**src/rtl/serial_arith_pkg.sv**
```systemverilog
// Shared definitions for the word-framed bit-serial arithmetic unit.
//
// Contents:
//   MODE_PASS/ONES/TWOS/INC  2-bit operation codes, latched on the first bit of a word
//   state_e                  framing FSM encoding (ST_IDLE, ST_RUN)
//   mode_inv()               1 when the mode inverts each incoming bit
//   mode_carry_init()        carry value loaded on the first bit of a word
package serial_arith_pkg;

   localparam logic [1:0] MODE_PASS = 2'd0;
   localparam logic [1:0] MODE_ONES = 2'd1;
   localparam logic [1:0] MODE_TWOS = 2'd2;
   localparam logic [1:0] MODE_INC  = 2'd3;

   typedef enum logic {
      ST_IDLE = 1'b0,
      ST_RUN  = 1'b1
   } state_e;

   // ONES and TWOS both start from the inverted operand.
   function automatic logic mode_inv(input logic [1:0] m);
      return (m == MODE_ONES) || (m == MODE_TWOS);
   endfunction

   // TWOS is ~x + 1 and INC is x + 1; both inject the +1 as the initial carry.
   function automatic logic mode_carry_init(input logic [1:0] m);
      return (m == MODE_TWOS) || (m == MODE_INC);
   endfunction

endpackage

```
**src/rtl/serial_bit_cell.sv**
```systemverilog
// One bit slice of the serial adder: optionally inverts the operand bit and
// adds the running carry (the second addend is always zero).
//
// Ports:
//   in_bit     operand bit
//   inv        invert the operand bit before the add
//   carry      carry into this bit position
//   out_bit    result bit
//   carry_out  carry into the next bit position
module serial_bit_cell (
   input  logic in_bit,
   input  logic inv,
   input  logic carry,
   output logic out_bit,
   output logic carry_out
);

   logic t;

   always_comb begin
      t         = in_bit ^ inv;
      out_bit   = t ^ carry;
      carry_out = t & carry;
   end

endmodule

```
**src/rtl/serial_complementer_word.sv**
```systemverilog
// Word-framed, LSB-first bit-serial arithmetic unit. Each word of WIDTH bits is
// passed through, ones' complemented, negated or incremented according to the
// mode latched with its first bit. Results leave through a single registered
// output stage with a valid/ready handshake and one cycle of latency.
//
// Ports:
//   clk        clock, rising edge
//   areset     asynchronous reset, active-high
//   mode       operation select, sampled only on an accepted first bit
//   in_valid   in_bit/in_first valid
//   in_ready   unit can accept a bit this cycle
//   in_bit     serial operand, LSB first
//   in_first   marks the LSB of a word
//   out_valid  out_bit valid
//   out_ready  consumer accepts out_bit
//   out_bit    serial result, LSB first
//   out_first  result LSB marker
//   out_last   result MSB marker
//   out_ovf    signed overflow of the word, meaningful only with out_last
//   sync_err   one-cycle pulse when a word restarts before it completed
module serial_complementer_word
   import serial_arith_pkg::*;
#(
   parameter  int unsigned WIDTH = 8,
   localparam int unsigned CNT_W = $clog2(WIDTH)
) (
   input  logic       clk,
   input  logic       areset,
   input  logic [1:0] mode,
   input  logic       in_valid,
   output logic       in_ready,
   input  logic       in_bit,
   input  logic       in_first,
   output logic       out_valid,
   input  logic       out_ready,
   output logic       out_bit,
   output logic       out_first,
   output logic       out_last,
   output logic       out_ovf,
   output logic       sync_err
);

   localparam logic [CNT_W-1:0] CNT_LAST = CNT_W'(WIDTH - 1);

   // Framing and datapath state
   state_e           state_q, state_d;
   logic [CNT_W-1:0] cnt_q, cnt_d;
   logic             carry_q, carry_d;
   logic [1:0]       mode_q, mode_d;

   // Output register
   logic             out_valid_q, out_valid_d;
   logic             out_bit_q, out_bit_d;
   logic             out_first_q, out_first_d;
   logic             out_last_q, out_last_d;
   logic             out_ovf_q, out_ovf_d;
   logic             sync_err_q, sync_err_d;

   // Per-bit effective operands
   logic             accept;
   logic             start;
   logic             work;
   logic [1:0]       mode_eff;
   logic             carry_eff;
   logic [CNT_W-1:0] cnt_eff;
   logic             is_last;
   logic             cell_bit;
   logic             cell_carry;

   // The single output register may be refilled in the same cycle it drains.
   assign in_ready = out_ready | ~out_valid_q;
   assign accept   = in_valid & in_ready;

   // A first bit always opens a fresh word, whatever state we are in; any other
   // bit only counts while a word is open.
   assign start     = accept & in_first;
   assign work      = start | (accept & (state_q == ST_RUN));
   assign mode_eff  = start ? mode : mode_q;
   assign carry_eff = start ? mode_carry_init(mode) : carry_q;
   assign cnt_eff   = start ? '0 : cnt_q;
   assign is_last   = (cnt_eff == CNT_LAST);

   serial_bit_cell u_cell (
      .in_bit    (in_bit),
      .inv       (mode_inv(mode_eff)),
      .carry     (carry_eff),
      .out_bit   (cell_bit),
      .carry_out (cell_carry)
   );

   always_comb begin
      state_d     = state_q;
      cnt_d       = cnt_q;
      carry_d     = carry_q;
      mode_d      = mode_q;
      out_valid_d = out_valid_q;
      out_bit_d   = out_bit_q;
      out_first_d = out_first_q;
      out_last_d  = out_last_q;
      out_ovf_d   = out_ovf_q;

      // Aborting an open word: RUN always holds a non-zero count, the check on
      // the counter just keeps the condition self-evident.
      sync_err_d = start && (state_q == ST_RUN) && (cnt_q != '0);

      if (out_ready) begin
         out_valid_d = 1'b0;
      end

      if (work) begin
         out_valid_d = 1'b1;
         out_bit_d   = cell_bit;
         out_first_d = start;
         out_last_d  = is_last;
         // Signed overflow: carry into the MSB differs from carry out of it.
         out_ovf_d   = is_last & (carry_eff ^ cell_carry);
         mode_d      = mode_eff;
         if (is_last) begin
            state_d = ST_IDLE;
            cnt_d   = '0;
            carry_d = 1'b0;
         end else begin
            state_d = ST_RUN;
            cnt_d   = cnt_eff + CNT_W'(1);
            carry_d = cell_carry;
         end
      end
   end

   always_ff @(posedge clk or posedge areset) begin
      if (areset) begin
         state_q     <= ST_IDLE;
         cnt_q       <= '0;
         carry_q     <= 1'b0;
         mode_q      <= MODE_PASS;
         out_valid_q <= 1'b0;
         out_bit_q   <= 1'b0;
         out_first_q <= 1'b0;
         out_last_q  <= 1'b0;
         out_ovf_q   <= 1'b0;
         sync_err_q  <= 1'b0;
      end else begin
         state_q     <= state_d;
         cnt_q       <= cnt_d;
         carry_q     <= carry_d;
         mode_q      <= mode_d;
         out_valid_q <= out_valid_d;
         out_bit_q   <= out_bit_d;
         out_first_q <= out_first_d;
         out_last_q  <= out_last_d;
         out_ovf_q   <= out_ovf_d;
         sync_err_q  <= sync_err_d;
      end
   end

   assign out_valid = out_valid_q;
   assign out_bit   = out_bit_q;
   assign out_first = out_first_q;
   assign out_last  = out_last_q;
   assign out_ovf   = out_ovf_q;
   assign sync_err  = sync_err_q;

endmodule

```
**config.mk**
```make
export PLATFORM = asap7
export DESIGN_NAME = serial_complementer_word
export DESIGN_NICKNAME = d
export VERILOG_FILES = /design/src/rtl/serial_arith_pkg.sv /design/src/rtl/serial_bit_cell.sv /design/src/rtl/serial_complementer_word.sv
export SDC_FILE = /design/constraint.sdc
export NUM_CORES = 1
export LEC_CHECK = 0
export BUFFER_PORTS_ARGS = -buffer_cell BUFx2_ASAP7_75t_R
export CAP_MARGIN = 20
export CELL_PAD_IN_SITES_DETAIL_PLACEMENT = 0
export CELL_PAD_IN_SITES_GLOBAL_PLACEMENT = 2
export CORE_UTILIZATION = 39
export CORNER = TC
export CTS_CLUSTER_DIAMETER = 8
export DETAILED_ROUTE_END_ITERATION = 7
export GPL_TIMING_DRIVEN = 0
export PLACE_DENSITY = 0.82
export SLEW_MARGIN = 20
export SYNTH_ARGS = -nofsm -noshare
export SYNTH_HDL_FRONTEND = slang
export SYNTH_SLANG_ARGS = --single-unit
```
**constraint.sdc**
```tcl
# times in ps, capacitances in fF
create_clock -name clk -period 415 [get_ports clk]
set_input_delay 83 -clock clk [delete_from_list [all_inputs] [get_ports clk]]
set_output_delay 83 -clock clk [all_outputs]
set_load 3 [all_outputs]
```
==> summary.md, run 1 <==
| Metric | Value |
|---|---|
| Status | finished, final reports clean |
| Fin cells | 139 |
| GP Congestion | 0.465 |
| Setup bufs post-CTS | 0 |
| Post-synthesis adder-cell area fraction | 0 |
| CTS Root Cell | BUFx2 |
| Worst Hold Class | in2reg |
| Synth unique cells | 24 |
| Clock share of power | 0.149 |
| IO Count | 15 |
| CP cell instances | OR2x2, BUFx2, BUFx2 |
| Yosys reg bits | 13 |
| Nets | 110 |
| Fmax achieved | 3650 MHz |
| Mapped cell area | 10.7 µm² |
| H-tree Lvls | 1 |
| Die Y | 7.23 µm |
| Layout Skew | 2.64 ps |
| Vias per Instance | 5.16 |
| CTS tree | done |
| Simple-Gate Fraction of Synth Area | 0.194 |
| Fin crit period | 274 ps |
| First-pass GRT wire length | 306 µm |
| Most frequent CP cell | BUFx2 |
| WS Path Type | reg2out |
| Maximum clock path buffer count | 2 |
| Area grow syn2layout | 27.6% |
| Most Used Layer, Global Route | M2 |
| Slew headroom | 0.645 |
| Total track usage | 0.0474 |
| Dpl ws | 148 ps |
| Predominant post-synthesis flop cell | DFFASRHQNx1 |
| Gate power share | 0.442 |
| RSZ-0062 raised after global routing | no |
| Post-DRT Antenna Nets | 0 |
| Flop pwr share | 0.410 |
| Post-Route WL | 173 µm |
| Post-cts gate resize count | 0 |
| I/O Buffers | 14 |
| Largest net degree at the start of global routing | 14 |
| CP max stage delay | 74 ps |
| Top cells by count, synth | DFFASRHQNx1, INVx1, OAI21x1 |
| Post-synthesis sequential area ratio | 0.462 |
| Placed wire-length estimate | 139 µm |
| Tcrit/Tclk final | 0.661 |
| Peak VDD IR | 3250 µV |
| Critical Path Sink Type | primary output |
| Slew @ Worst Pin | 113 ps |
| Cell internal pwr | 0.0000918 W |
| Crit path launch type | flip-flop |
| M4 usage | 0.0106 |
| Worst-path clk slew | 24 ps |
| Crit Path Max Fanout | 4 |
| DR iter-0 viols | 15 |
| Post-synth top area share | 0.462 |
| PwrDens | 10,600 nW/µm² |
| Compound-cell area share of the yosys netlist | 0.180 |
| DRT Pass-1 Iters | 2 |
| Setup tns final | 0 ps |
| Die area | 52.3 µm² |
| # setup viols final | 0 |
| Final worst slack | 141 ps |
| DIE WIDTH | 7.23 µm |
| Final slew viol count | 0 |
| GRT overflow | 0 |
| Cts bufs inserted | 3 |
| Most instantiated library cell after synthesis | DFFASRHQNx1 |
| Starting Density | 0.401 |
| Post-synth top area cell | DFFASRHQNx1 |
| MaxCap Viol Count | 0 |
| Largest family of logic cells by synthesized area | simple AND/OR/NAND/NOR gates |
| Xor and xnor area share after synthesis | 0.0915 |
| P_leak | 8.52 nW |
| # hold bufs at CTS | 0 |
| Crit path required time | 332 ps |
| M2 global-route usage | 0.106 |
| Via count | 717 |
| WL per Instance | 1.24 µm |
| Placed cell count | 135 |
| Worst EP arrival | 191 ps |
| Avg Cell Area, Syn | 0.150 µm² |
| Clock sink total | 13 |
| Ys Warns | 1 |
| Net Sw Power | 0.0000532 W |
| Gate Count Post-Synth | 71 |
| Vias in the first global route | 710 |
| M3 usage | 0.0894 |
| Core ar. | 26.6 µm² |
| Final hold vios | 0 |
| Inserted Diodes | 0 |
| Worst-Skew Late Latency | 41 ps |
| DR DRC count | 0 |
| Row cnt | 19 |
| Area contributors post-synth | DFFASRHQNx1, OAI21x1, XOR2x2 |
| Post-synth ARST share | 1.00 |
| Fraction of layout cells with a size suffix above 1 | 0.376 |
| Sw frac | 0.367 |
| Max stage delay cell, worst path | DFFASRHQNx1 |
-- worst max-delay path: cells and delay by family, from the launching register on --
kind | cells | cell delay [ps]
buffers and inverters | 2 | 45
flip-flops | 1 | 74
AND/OR/NAND/NOR | 1 | 30
-- kinds of logic after synthesis --
group	Yosys count
AOI/OAI and AO/OA	17
xor gates and xnor gates	6
buffers and inverters	12
DFF	13
other	1
and+or+nand+nor	22
-- path summary, 6_finish.rpt --
kind / from / end / slack (ps) / cells past startpoint
hold / removal: in_first / sync_err$_DFF_PP0_ / 54 / 2
setup reg to reg: out_valid$_DFFE_PP0P_ / out_bit$_DFFE_PP0P_ / 176 / 5
max in group asynchronous: areset / carry_q$_DFFE_PP0P_ / 327 / 2
min in group asynchronous: areset / sync_err$_DFF_PP0_ / 64 / 2
setup / recovery: out_valid$_DFFE_PP0P_ / in_ready / 141 / 3
hold reg to reg: mode_q[1]$_DFFE_PP0P_ / mode_q[1]$_DFFE_PP0P_ / 58 / 1
-- power by group through the flow --
stage | Sequential (W) | Clock (W) | Combinational (W)
floorplan | 0.0000593 | 0 | 0.0000534
global placement | 0.0000605 | 0 | 0.0000640
detailed placement | 0.0000606 | 0 | 0.0000644
CTS | 0.0000595 | 0.0000223 | 0.0000647
global route | 0.0000603 | 0.0000232 | 0.0000675
finish | 0.0000594 | 0.0000216 | 0.0000640
-- registers in the layout (all words and copies together) (netlist names) --
name and count:
carry_q 1, cnt_q 3, mode_q 2, out_bit 1, out_first 1, out_last 1, out_ovf 1, out_valid 1
state_q 1, sync_err 1
-- per-stage QoR --
step,hold WS (ps),util,instance area [µm²],power (W)
2_1_floorplan,56.9,-,11.2,0.000113
3_3_place_gp,58.7,0.501,13.3,0.000124
3_5_place_dp,59.3,0.501,13.3,0.000125
4_1_cts,53.0,0.512,13.6,0.000146
5_1_grt,51.7,0.512,13.6,0.000151
6_report,54.3,0.512,13.6,0.000145
-- per-layer routing --
metal,vias up,wire [µm]
M1,277,-
M2,390,67
M3,37,85
M4,13,10
M5,0,10
M6,0,0
M7,-,0
-- final cells by class --
class | count | area [µm²]
Sequential cell | 13 | 4.93
Timing Repair Buffer | 14 | 1.02
Fill cell | 164 | 13.0
Multi-Input combinational cell | 45 | 4.97
Tie cell | 13 | 0.569
Buffer | 3 | 0.306
Inverter | 9 | 0.423
Tap cell | 38 | 1.11
Clock buffer | 4 | 0.292
-- layout by cell type, fill, tap and decap left out --
| master | Yosys | routed |
|---|---|---|
| BUFx6f | 1 | 1 |
| AO21x1 | 3 | 3 |
| TIEHIx1 | 1 | 13 |
| BUFx2 | 1 | 19 |
| OR4x1 | 1 | 1 |
| AOI21x1 | 1 | 1 |
| OA21x2 | 2 | 2 |
| OAI21x1 | 6 | 6 |
| INVx3 | 1 | 1 |
| NAND3x1 | 1 | 1 |
| AND2x4 | 1 | 1 |
| OR3x1 | 4 | 4 |
| DFFASRHQNx1 | 13 | 13 |
| XOR2x2 | 3 | 3 |
| NOR2x1 | 5 | 5 |
| NAND2x1 | 4 | 4 |
| AO22x2 | 2 | 2 |
| XNOR2x2 | 2 | 2 |
| AND3x1 | 3 | 3 |
| OA211x2 | 3 | 3 |
| BUFx3 | 1 | 1 |
| INVx1 | 8 | 8 |
| OR2x2 | 3 | 3 |
| XNOR2x1 | 1 | 1 |
Power figures use the tool's default switching activity.
==> run 2, diff against run 1 <==
--- a/config.mk
+++ b/config.mk
@@ -9,12 +9,12 @@
 export CAP_MARGIN = 20
 export CELL_PAD_IN_SITES_DETAIL_PLACEMENT = 0
 export CELL_PAD_IN_SITES_GLOBAL_PLACEMENT = 2
-export CORE_UTILIZATION = 39
+export CORE_UTILIZATION = 36
 export CORNER = TC
 export CTS_CLUSTER_DIAMETER = 8
 export DETAILED_ROUTE_END_ITERATION = 7
 export GPL_TIMING_DRIVEN = 0
-export PLACE_DENSITY = 0.82
+export PLACE_DENSITY = 0.77
 export SLEW_MARGIN = 20
 export SYNTH_ARGS = -nofsm -noshare
 export SYNTH_HDL_FRONTEND = slang
==> constraint.sdc (replaced) <==
# times in ps, capacitances in fF
create_clock -name clk -period 280 [get_ports clk]
set_input_delay 56 -clock clk [delete_from_list [all_inputs] [get_ports clk]]
set_output_delay 56 -clock clk [all_outputs]
set_load 3 [all_outputs]
==> summary.md, run 2 (synthesis results as in run 1) <==
| Metric | Value |
|---|---|
| Top flop regs | cnt_q x3, mode_q x2 |
| First-pass GRT wire length | 307 µm |
| Worst EP arrival | 191 ps |
| Setup bufs post-CTS | 0 |
| Crit Path Max Fanout | 4 |
| Core ar. | 27.7 µm² |
| DR DRC count | 0 |
| Max stage delay cell, worst path | DFFASRHQNx1 |
| Maximum clock path buffer count | 2 |
| DR iter-0 viols | 0 |
| CP max stage delay | 74 ps |
| DRT Pass-1 Iters | 1 |
| CTS tree | done |
| Final Cell Area | 13.6 µm² |
| Starting Density | 0.385 |
| Cts bufs inserted | 3 |
| Slew @ Worst Pin | 115 ps |
| Crit path required time | 224 ps |
| # setup viols final | 0 |
| Vias per Instance | 5.06 |
| DIE WIDTH | 7.44 µm |
| Post-DRT Antenna Nets | 0 |
| Clock sink total | 13 |
| Layout Skew | 2.80 ps |
| Setup tns final | 0 ps |
| Hold Slack | 27.9 ps |
| Final slew viol count | 0 |
| I/O Buffers | 14 |
| Crit path launch type | flip-flop |
| Critical Path Sink Type | primary output |
| WS Path Type | reg2out |
| H-tree Lvls | 1 |
| Filler instances | 169 |
| # hold bufs at CTS | 0 |
| DR top layer | M5 |
| Most flops, register | cnt_q |
| GRT overflow | 0 |
| Worst-path clk slew | 24 ps |
| Status | finished, final reports clean |
| WL M4 | 9 µm |
| Placed wire-length estimate | 137 µm |
| Reg2reg start | out_valid$_DFFE_PP0P_ |
| Final hold vios | 0 |
| Post-Route WL | 176 µm |
| Dpl cell area | 13.3 µm² |
| RSZ-0062 raised after global routing | no |
| Tcrit/Tclk final | 0.881 |
| Fmax achieved | 4050 MHz |
| Slew headroom | 0.641 |
| Worst-case reg-to-reg path depth | 5 |
| Via count | 703 |
| Inserted Diodes | 0 |
| Die area | 55.4 µm² |
| IO Count | 15 |
| WL per Instance | 1.27 µm |
| Worst Hold Class | in2reg |
| Area grow syn2layout | 27.6% |
| Nets | 110 |
| WL M2 | 74 µm |
| Internal reg-to-reg setup slack | 41 ps |
| MaxCap Viol Count | 0 |
| Fin crit period | 247 ps |
| Worst Hold Path Cells | 2 |
| Reg-to-reg endpoint | out_bit$_DFFE_PP0P_ |
| M3 wire length | 84 µm |
| Worst-Skew Late Latency | 41 ps |
| Commonest cells after routing, fill and taps aside | BUFx2, DFFASRHQNx1, TIEHIx1 |
| Post-Route Utilization | 0.492 |
| CTS Root Cell | BUFx2 |
| Most common cell after layout, fill and taps aside | BUFx2 |
| Vias in the first global route | 705 |
| CP cell instances | OR2x2, BUFx2, BUFx2 |
| Row cnt | 19 |
| Total track usage | 0.0425 |
| P_leak | 8.52 nW |
| Die Y | 7.44 µm |
| Endpoint, Worst Hold | sync_err$_DFF_PP0_ |
| Post-cts gate resize count | 0 |
| Fraction of layout cells with a size suffix above 1 | 0.376 |
| GP Congestion | 0.465 |
| Largest net degree at the start of global routing | 14 |
| HP Start | in_first |
| Max FFs per register | 3 |
| Peak VDD IR | 4830 µV |
| PwrDens | 15,800 nW/µm² |
| Most frequent CP cell | BUFx2 |
==> run 2: worst max path at each step <==
stage,start,end,slack (ps),depth (start not counted)
floorplan,out_valid$_DFFE_PP0P_,out_bit$_DFFE_PP0P_,56,5
global placement,in_valid,out_bit$_DFFE_PP0P_,40,6
detailed placement,in_first,out_bit$_DFFE_PP0P_,39,6
CTS,out_valid$_DFFE_PP0P_,in_ready,30,3
global route,out_valid$_DFFE_PP0P_,in_ready,25,3
finish,out_valid$_DFFE_PP0P_,in_ready,33,3
==> run 2: area by class of cell <==
class | count | area [µm²] | area share
clock buffer | 4 | 0.292 | 0.0214
multi-input combinational | 45 | 4.97 | 0.365
inverter | 9 | 0.423 | 0.0310
buffer | 3 | 0.306 | 0.0225
tie | 13 | 0.569 | 0.0418
tap | 38 | 1.11 | 0.0814
sequential | 13 | 4.93 | 0.362
timing repair buffer | 14 | 1.02 | 0.0749
==> run 2: through the flow <==
step                cells  setup slack [ps]  power (W)
floorplan              83              56.1   0.000167
global placement      135              39.5   0.000185
detailed placement    135              39.5   0.000185
CTS                   139              30.2   0.000218
global route          139              25.1   0.000224
finish                139              33.3   0.000215
==> run 2: per-layer routing <==
metal	global-route usage	up-vias
M5	0.0259	0
M7	0	-
M2	0.0962	383
M4	0.00942	10
M3	0.0779	34
M1	-	276
M6	0	0
==> run 2: worst max-delay path, delay by kind of cell (launching register included) <==
family,cells,cell delay (ps)
and+or+nand+nor,1,30
DFF,1,74
buffers and inverters,2,45
==> run 2: power breakdown <==
group	internal [W]	switching, W
Clock	0.0000145	0.0000179
Sequential	0.0000724	0.0000157
Combinational	0.0000492	0.0000453
